File: src/rtl/wdt_cmd_tx.sv
// Transmit side of the watchdog clock-domain crossing. Turns register writes into
// {op, payload} commands and pushes them into an async FIFO. Repeated writes coalesce.
module wdt_cmd_tx #(
   parameter int DATA_W = 32,
   parameter int CMD_W  = DATA_W + 2
) (
   input  logic              clk,
   input  logic              rst,
   input  logic              wr_en_i,
   input  logic [1:0]        wr_addr_i,
   input  logic [DATA_W-1:0] wr_data_i,
   output logic              push_o,
   input  logic              full_i,
   output logic [CMD_W-1:0]  data_o,
   output logic              busy_o,
   output logic [7:0]        coal_cnt_o,
   output logic              addr_err_o
);

   localparam logic [1:0] OP_WDEN   = 2'd0;
   localparam logic [1:0] OP_WDLIVE = 2'd1;
   localparam logic [1:0] OP_WTOCNT = 2'd2;
   localparam logic [1:0] ADDR_RSVD = 2'd3;

   typedef enum logic {
      S_IDLE,
      S_SEND
   } state_e;

   state_e              state_q;
   logic                push_q;
   logic [CMD_W-1:0]    data_q;
   logic [2:0]          pend_q,      pend_d;
   logic                val_en_q,    val_en_d;
   logic                val_live_q,  val_live_d;
   logic [DATA_W-1:0]   val_cnt_q,   val_cnt_d;
   logic [7:0]          coal_cnt_q,  coal_cnt_d;
   logic                addr_err_q,  addr_err_d;

   logic                wr_valid;
   logic [2:0]          wr_mask;
   logic                accept;
   logic                can_load;
   logic [2:0]          sel_mask;
   logic [2:0]          load_mask;
   logic                load_en;
   logic [CMD_W-1:0]    load_cmd;
   logic                coalesce;

   // NOTE: every signal assigned in this block gets a default first, so no latch can be inferred.
   always_comb begin
      wr_valid  = wr_en_i && (wr_addr_i != ADDR_RSVD);
      wr_mask   = wr_valid ? (3'b001 << wr_addr_i) : 3'b000;
      accept    = push_q && !full_i;
      can_load  = (state_q == S_IDLE) || accept;

      // WTOCNT before WDEN so the timeout is in place before the watchdog is enabled.
      sel_mask  = 3'b000;
      load_cmd  = '0;
      if (pend_q[OP_WTOCNT]) begin
         sel_mask = 3'b100;
         load_cmd = {OP_WTOCNT, val_cnt_q};
      end else if (pend_q[OP_WDEN]) begin
         sel_mask = 3'b001;
         load_cmd = {OP_WDEN, {(DATA_W-1){1'b0}}, val_en_q};
      end else if (pend_q[OP_WDLIVE]) begin
         sel_mask = 3'b010;
         load_cmd = {OP_WDLIVE, {(DATA_W-1){1'b0}}, val_live_q};
      end

      load_mask = can_load ? sel_mask : 3'b000;
      load_en   = |load_mask;

      // A write racing the load of the same register sets pend again: re-send, not a coalesce.
      coalesce  = |(wr_mask & pend_q & ~load_mask);
      pend_d    = (pend_q & ~load_mask) | wr_mask;

      val_en_d   = wr_mask[OP_WDEN]   ? wr_data_i[0] : val_en_q;
      val_live_d = wr_mask[OP_WDLIVE] ? wr_data_i[0] : val_live_q;
      val_cnt_d  = wr_mask[OP_WTOCNT] ? wr_data_i    : val_cnt_q;

      coal_cnt_d = coal_cnt_q;
      if (coalesce && (coal_cnt_q != 8'hFF)) begin
         coal_cnt_d = coal_cnt_q + 8'd1;
      end

      addr_err_d = wr_en_i && (wr_addr_i == ADDR_RSVD);
   end

   // NOTE: the value registers are plain flops, not a memory, so they are cleared by reset too.
   always_ff @(posedge clk) begin
      if (rst) begin
         state_q    <= S_IDLE;
         push_q     <= 1'b0;
         data_q     <= '0;
         pend_q     <= 3'b000;
         val_en_q   <= 1'b0;
         val_live_q <= 1'b0;
         val_cnt_q  <= '0;
         coal_cnt_q <= 8'd0;
         addr_err_q <= 1'b0;
      end else begin
         pend_q     <= pend_d;
         val_en_q   <= val_en_d;
         val_live_q <= val_live_d;
         val_cnt_q  <= val_cnt_d;
         coal_cnt_q <= coal_cnt_d;
         addr_err_q <= addr_err_d;

         case (state_q)
            S_IDLE: begin
               if (load_en) begin
                  data_q  <= load_cmd;
                  push_q  <= 1'b1;
                  state_q <= S_SEND;
               end
            end
            S_SEND: begin
               // data_q only changes on an accept, keeping it stable under backpressure.
               if (accept) begin
                  if (load_en) begin
                     data_q <= load_cmd;
                  end else begin
                     push_q  <= 1'b0;
                     state_q <= S_IDLE;
                  end
               end
            end
            default: begin
               push_q  <= 1'b0;
               state_q <= S_IDLE;
            end
         endcase
      end
   end

   assign push_o     = push_q;
   assign data_o     = data_q;
   assign busy_o     = push_q | (|pend_q);
   assign coal_cnt_o = coal_cnt_q;
   assign addr_err_o = addr_err_q;

endmodule

File: config.mk
export PLATFORM = ihp-sg13g2
export DESIGN_NAME = wdt_cmd_tx
export DESIGN_NICKNAME = d
export VERILOG_FILES = /design/src/rtl/wdt_cmd_tx.sv
export SDC_FILE = /design/constraint.sdc
export NUM_CORES = 1
export LEC_CHECK = 0
export ABC_AREA = 1
export ABC_CLOCK_PERIOD_IN_PS = 1490
export CAP_MARGIN = 10
export CORE_MARGIN = 22
export CORE_UTILIZATION = 50
export DETAILED_ROUTE_END_ITERATION = 6
export DONT_BUFFER_PORTS = 1
export PLACE_DENSITY = 0.68
export SYNTH_ARGS = -nofsm -noshare
export SYNTH_HDL_FRONTEND = slang
export SYNTH_SLANG_ARGS = --single-unit
File: constraint.sdc
create_clock -name clk -period 1.49 [get_ports clk]
set_input_delay 0.298 -clock clk [delete_from_list [all_inputs] [get_ports clk]]
set_output_delay 0.298 -clock clk [all_outputs]
set_load 0.01 [all_outputs]
# After elaboration in Yosys (flattened, before gate mapping)
# Index checks and enable logic that the tools add are counted.
[totals] ff_bits=82 elab_cells=52
[op_classes] add_sub_neg=1 eq_ne=6 shift=1 n_mux=18 bitwise=7 n_reduce_logical=10
[ops] op="$mux W34" count=3
[ops] op="$pmux W34 S2" count=1
[ops] op="$mux W33" count=2
[ops] op="$and A3 B3 Y3" count=3
[ops] op="$mux W3" count=3
[ops] op="$reduce_or A3 Y1" count=3
[ops] op="$add A8 B1 Y8 const B" count=1
[ops] op="$ne A8 B8 Y1 const B" count=1
[ops] op="$ne A2 B2 Y1 const B" count=3
[ops] op="$mux W1" count=5
[ops] op="$logic_and A1 B1 Y1" count=4
[ops] op="$mux W2" count=2
[ops] op="$pmux W1 S2" count=2
[ops] op="$not A3 Y3" count=1
[ops] op="$or A3 B3 Y3" count=1
[ops] op="$reduce_and A3 Y1" count=1
[ops] op="$shl A1 B2 Y3 const A" count=1
[ops] op="$eq A2 B2 Y1 const B" count=1
[ops] op="$ne A2 B1 Y1 const B" count=1
[ops] op="$logic_not A1 Y1" count=1
[ops] op="$logic_or A1 B1 Y1" count=1
[ops] op="$not A1 Y1" count=1
[ops] op="$or A1 B1 Y1" count=1

# Depth between registers and ports, before layout
# Gate-level depths: netlist of the first run.
[depth] word_depth=8 depth_mapped=11 depth_no_buf=10

# Least setup slack after synthesis of the first run
# Ideal clock, no wire load.
[synth_timing] path_type="input -> register" from="in full_i" to="reg data_q[10] (netlist: data_o[10])" setup_ps=122 t_arrival_ps=957 slack_ps=411 cell_stages=10 n_path_buf=1 cell_sequence="inv_1 > nand2_1 > nand2_2 > inv_2 > nor2_2 > inv_4 > nor2_2 > buf_8 > a22oi_1 > nor2_1"
[synth_between] elab_chain_cells=8
[synth_lines] item="from (decl)" line_no="13" source="input logic full_i,"
[synth_lines] item="$logic_not A1 Y1 (*)" line_no="54" source="accept = push_q && !full_i;"
[synth_lines] item="$logic_and A1 B1 Y1 (*)" line_no="54"
[synth_lines] item="$logic_or A1 B1 Y1" line_no="55" source="can_load = (state_q == S_IDLE) || accept;"
[synth_lines] item="$mux W3" line_no="71" source="load_mask = can_load ? sel_mask : 3'b000;"
[synth_lines] item="$reduce_or A3 Y1" line_no="72" source="load_en = |load_mask;"
[synth_lines] item="$mux W34 (2 in series)"
[synth_lines] item="$pmux W34 S2"
[synth_lines] item="to (signal assigned)" line_no="113" source="data_q <= load_cmd;"
[synth_lines] item="to (signal assigned)" line_no="122" source="data_q <= load_cmd;"
[synth_lines] item="to (decl)" line_no="32" source="logic [CMD_W-1:0] data_q;"
# Every way passes the cells marked *; elsewhere a longest branch is shown, timed or not. The select of a mux whose other input is x is not followed.
# A chain may end at the register's enable or synchronous reset.

# Final worst setup path of the first run
[layout_timing] from="reg pend_q[2]" to="reg data_q[20] (netlist: data_o[20])"
[layout_between] elab_chain_cells=6
[layout_lines] item="from (decl)" line_no="33" source="logic [2:0] pend_q, pend_d;"
[layout_lines] item="from (signal assigned)" line_no="103" source="pend_q <= pend_d;"
[layout_lines] item="$mux W3" line_no="60" source="if (pend_q[OP_WTOCNT]) begin"
[layout_lines] item="$mux W3" line_no="71"
[layout_lines] item="$reduce_or A3 Y1" line_no="72"
[layout_lines] item="$mux W34 (*)" line_no="112, 121"
[layout_lines] item="$mux W34" line_no="120" source="if (accept) begin"
[layout_lines] item="$pmux W34 S2 (*)" line_no="110" source="case (state_q)"
# Marks and branches as above.

==> results of run 1 <==
-- per-stage QoR --
step	instance area (um2)	util (%)	hold slack [ns]	cells	worst slack, ns
after detailed placement	7016	56.50	0.2910	448	0.2138
after global routing	7484	60.27	0.001647	479	0.08745
after CTS	7484	60.27	0.02587	479	0.2313
after global placement	7016	56.50	0.2946	448	0.2238
after floorplan	7018	-	0.2644	440	0.4112
final	7484	60.27	0.02507	479	0.2393
-- area by class of cell --
cell class	instances	area share, %
Multi-Input combinational cell	206	25.53
Clock buffer	17	5.236
Timing Repair Buffer	32	3.127
Clock inverter	14	1.018
Sequential cell	82	53.67
Tie cell	82	7.952
Inverter	46	3.467
-- synth_stat cells, drive strengths merged, types with 2 or more instances --
| library cell | instances |
|---|---|
| a21oi | 48 |
| a22oi | 31 |
| buf | 24 |
| dfrbpq | 82 |
| inv | 46 |
| nand2 | 21 |
| nand2b | 2 |
| nand3 | 10 |
| nor2 | 43 |
| nor3 | 4 |
| o21ai | 37 |
| xnor2 | 3 |
| xor2 | 2 |
-- sequential cells by signal, indices dropped and copies added (netlist names) --
register    count
val_en_q        1
addr_err_o      1
val_cnt_q      32
coal_cnt_o      8
data_o         34
state_q         1
push_o          1
pend_q          3
val_live_q      1
-- worst max-delay path, stage by stage, from the launching register on --
cell	delay, ns
dfrbpq_1	0.23
nor2_2	0.08
nand2_1	0.07
inv_1	0.08
nor2_2	0.08
inv_4	0.06
buf_1	0.17
buf_1	0.20
a22oi_1	0.11
nor2_1	0.06
-- logic make-up after synthesis --
logic type	synth area share (%)
AO/OA/AOI/OAI	17.45
XOR/XNOR	1.129
buffers and inverters	7.705
flip-flops	62.48
other	0.1129
AND/OR/NAND/NOR	11.12
-- cells in the final DEF (no fill, tap or decap), types with 10 or more instances in the layout --
cell      Yosys  routed
tiehi         1      82
buf_8         3      16
dfrbpq_1     82      82
o21ai_1      37      37
a22oi_1      31      31
nand3_1      10      10
inv_1        43      57
nand2_1      17      17
a21oi_1      48      48
nor2_1       37      37
buf_1        17      31
-- power groups by stage --
stage / registers, mW / clock network, mW / logic [mW]
2_1_floorplan: 3.09 / 0 / 0.119
3_3_place_gp: 3.10 / 0 / 0.137
3_5_place_dp: 3.10 / 0 / 0.142
4_1_cts: 3.07 / 1.45 / 0.143
5_1_grt: 3.07 / 1.54 / 0.167
6_report: 3.07 / 1.42 / 0.145
-- layer usage --
metal | routed length, um | up-vias | GRT usage, %
Metal3 | 5008 | 28 | 10.09
Metal4 | 112 | 0 | 0
Metal2 | 6285 | 1056 | 16.94
Metal1 | - | 1414 | -
Metal5 | 0 | - | 0
-- final timing paths --
path | start | endpoint | cells past startpoint
hold / removal | rst | data_o[33]$_SDFFE_PP0P_ | 1
setup / recovery | pend_q[2]$_SDFF_PP0_ | data_o[20]$_SDFFE_PP0P_ | 9
setup reg to reg | pend_q[2]$_SDFF_PP0_ | data_o[20]$_SDFFE_PP0P_ | 9
hold reg to reg | state_q$_SDFF_PP0_ | push_o$_SDFFE_PP0P_ | 1
==> results.cfg, run 1 <==
[status]
status = complete, but fails checks
violations = fanout limit

[die]
num_rows = 29
num_io_pins = 83
die_w_um = 157.4
core_um2 = 12420
die_h_um = 157.4
start_util_pct = 51.78
taps = 0
die-area_um2 = 24780

[route]
drt_wl_total_um = 11410
dr.pass1.iters = 4
vias_per_cell = 5.215
drt_iter0_markers = 87
wl_per_cell_um = 23.81
drcViolationCount = 0
num_vias = 2498
antenna_left = 0

[synth]
synth_cell_types = 27
netlist_area_um2 = 6430
synth_largest_area_cell = dfrbpq_1
synth_top_cell_area_share_pct = 62.48
yosysSeqAreaShare_pct = 62.48
synth.top_cells.by_area = dfrbpq_1 62%, a21oi_1 6.8%, a22oi_1 5.2%, o21ai_1 5.2%, nor2_1 4.2%
syn_inst = 359
ys_warn_count = 1
avgSynthCellArea_um2 = 17.91
ys.flop_type = dfrbpq_1
synth-seq-cells = 82

[grt]
grt_pass1_wl_um = 17340
grt_pass1_vias = 2556
grt_use_total_pct = 6.548
grt_overflow = 0
grt_max_degree = 45
antenna_found_initial = 0

[clock_tree]
cts_setup_buffers = 0
cts_hold_buf = 0
h-tree-depth = 4
cts_buffers = 17
clock_sinks = 82
ctsRootBufferMaster = buf_4
path_clk_slew_ns = 0.04
clk_latency_ns = 0.33
ctsLongestPathBuffers = 2
cts_resized = 0
cts_tree = built

[sta]
relSlewSlack_pct = 92.20
fin_crit_ns = 1.251
timing.final.crit_share_pct = 83.94
drv_slew = 0
rsz0062_at_grt = no
skew_ns = 0.002761
tns_ns = 0
drv_fanout = 1
fmax_ghz = 0.7995
hold_viol = 0
setup_violations = 0
worstMarginPinSlew_ns = 0.1956

[pwr]
p_int_mw = 3.922
p_clk_share_pct = 30.6
peakVddDrop_mv = 6.984
combPwrFrac_pct = 3.1
netSwitchingFraction_pct = 15.36
pwr_density_cell_nw_per_um2 = 619.1
switchingPower_mw = 0.7116
pwr-share-seq_pct = 66.3
leakage_nw = 339.4
p_total_mw = 4.634

[worst_setup_path]
cp.required_ns = 1.70
cp-start-kind = flip-flop
r2r_slack_ns = 0.24
worst-setup-path-type = flip-flop to flip-flop
arrival_ns = 1.46
path_max_fanout = 8
end_kind = flip-flop

[final_layout]
final_nets = 505
drive_gt1_share_pct = 7.307
syn_to_final_growth_pct = 16.39
multiInputGateArea_um2 = 1911
diodes = 0
seq_area_um2 = 4017
fill_cells = 656

[placement]
dpl.hpwl_um = 8755
gp_congestion = 0.5233
portBuffers = 0

[min_path]
hold_path_class = input pin to flip-flop

[flow_run]
cap_violations = 0
No activity file was read; power rests on OpenSTA's default activity.
==> run 2, diff against run 1 <==
Settings changed: ABC_CLOCK_PERIOD_IN_PS 1490 to 1080, PLACE_DENSITY 0.68 to 0.71.
Clock period 1.49 ns to 1.08 ns, I/O delays scaled along.
==> run 2 against run 1 <==
Effect of this change: the flow still finishes with violations (fanout limit); global-route usage up 0.73 points; total power up 42%; critical path depth down 4; non-clock buffer count up 70; cell count up 15%; wire length up 17%; combinational power rose to 2.5 times the previous value; critical endpoint is now busy_o; largest cell class unchanged.
==> results.cfg, run 2 (synthesis gave the netlist of run 1 again) <==
[sta]
relSlewSlack_pct = 92.36
worstMarginPinSlew_ns = 0.1917
timing.final.crit_share_pct = 99.01
skew_ns = 0.002131
fmax_ghz = 0.9351
tns_ns = 0
fin_ws_ns = 0.01064
drv_slew = 0
rsz0062_at_grt = yes
setup_violations = 0
drv_fanout = 1
fin_crit_ns = 1.069
hold_viol = 0
holdWs_ns = 0.02003

[clock_tree]
ctsRootBufferMaster = buf_4
cts_tree = built
h-tree-depth = 4
clk_latency_ns = 0.33
ctsLongestPathBuffers = 2
path_clk_slew_ns = 0.03
clock_sinks = 82
cts_buffers = 17

[route]
antenna_left = 0
vias_per_cell = 5.311
num_vias = 2916
dr.pass1.iters = 4
drcViolationCount = 0
drt_iter0_markers = 135
drt_wl_total_um = 13300
wl_per_cell_um = 24.22

[worst_setup_path]
critPathSlowestCell = dfrbpq_2
slowest_delay_ns = 0.19
reg2reg_to = coal_cnt_o[0]$_SDFFE_PP0P_
crit_chain = nor2_2, nand2_2, inv_4, buf_8, nand2b_2
r2r_cells = 9
worst-setup-path-type = flip-flop to output pin
cp-start-kind = flip-flop
end_kind = output pin
crit-reg2reg-launch = pend_q[2]$_SDFF_PP0_
cp.required_ns = 0.86
arrival_ns = 0.85
r2r_slack_ns = 0.04
critPathLaunch = pend_q[2]$_SDFF_PP0_
crit_path_end = busy_o
path_max_fanout = 2

[die]
die_w_um = 157.4
num_io_pins = 83
core_um2 = 12420
start_util_pct = 51.78
die-area_um2 = 24780
taps = 0
num_rows = 29
die_h_um = 157.4

[grt]
grt_use_metal2_pct = 19.40
grt_max_degree = 41
globalRoutemetal4Util_pct = 0
use_metal3_pct = 10.78
grt_pass1_wl_um = 19610
antenna_found_initial = 0
grt_use_total_pct = 7.278
top_usage_layer = Metal2
grt_pass1_vias = 2909
grt_overflow = 0

[pwr]
netSwitchingFraction_pct = 15.70
p_clk_share_pct = 29.8
leakage_nw = 290.0
peakVddDrop_mv = 8.718
pwr_density_cell_nw_per_um2 = 764.3
switchingPower_mw = 1.030
combPwrFrac_pct = 5.6
p_total_mw = 6.559
pwr-share-seq_pct = 64.6
p_int_mw = 5.529

[placement]
placed_area_um2 = 7187
portBuffers = 0
gp_congestion = 0.5304
place_ws_ns = -0.06480
dpl.hpwl_um = 9160
dpl.cell_count = 462

[final_layout]
fill_cells = 590
fin_util_pct = 69.11
layoutNonFillerInstCount = 549
syn_to_final_growth_pct = 33.46
diodes = 0
drive_gt1_share_pct = 13.84
largest_reg_flops = 34
final_nets = 575
final_cell_mix = 82 x tiehi, 78 x dfrbpq_1, 53 x inv_1
final_common_cell = tiehi
final_area_um2 = 8582

[status]
violations = fanout limit
status = complete, but fails checks

[min_path]
hold_path_class = input pin to flip-flop

[flow_run]
cap_violations = 0
## run 2: changes by cell type in the layout (fill, tap and decap cells not counted), sizes merged
| cell | change |
|---|---|
| dlygate4sd3 | +38 |
| buf | +32 |
## run 2: what timing repair did
action,4_1_cts,5_1_grt
setup buffers,3,8
gates cloned,0,0
pin swaps,2,6
setup endpoints to repair,27,40
hold buffers,38,0
endpoints found under the hold margin,74,0
resized for setup,9,28
## run 2: how the worst min path moves through the flow
stage	slack, ns	startpoint	to	depth (start not counted)
after floorplan	0.26	state_q$_SDFF_PP0_	push_o$_SDFFE_PP0P_	1
after global placement	0.27	state_q$_SDFF_PP0_	push_o$_SDFFE_PP0P_	1
after detailed placement	0.29	rst	coal_cnt_o[4]$_SDFFE_PP0P_	1
after CTS	0.009	wr_data_i[0]	val_cnt_q[0]$_SDFFE_PP0P_	2
after global routing	0.01	wr_data_i[0]	val_cnt_q[0]$_SDFFE_PP0P_	2
final	0.02	wr_data_i[0]	val_cnt_q[0]$_SDFFE_PP0P_	2
## run 2: routing by layer
metal,wire length (um),vias to the layer above
Metal2,7624,1299
Metal3,5432,54
Metal1,-,1563
Metal5,0,-
Metal4,242,0
## run 2: worst max-delay path, delay by kind of cell, from the launching register on
kind	cells	cell delay, ns
flops	1	0.19
buf+inv	2	0.11
simple gates	3	0.23
## run 2: final cells by class
class	count	area, um2	area share, %
Clock buffer	17	391.9	4.567
Tie cell	82	595.1	6.934
Timing Repair Buffer	102	1281	14.93
Multi-Input combinational cell	206	1943	22.64
Inverter	46	270.3	3.150
Sequential cell	82	4024	46.89
Clock inverter	14	76.20	0.8879
## run 2: power by group through the flow
stage               Clock [mW]  Sequential, mW  Combinational [mW]
detailed placement           0            4.28               0.218
global placement             0            4.28               0.209
floorplan                    0            4.27               0.164
finish                    1.96            4.24               0.366
CTS                       2.00            4.23               0.322
global route              2.12            4.24               0.406
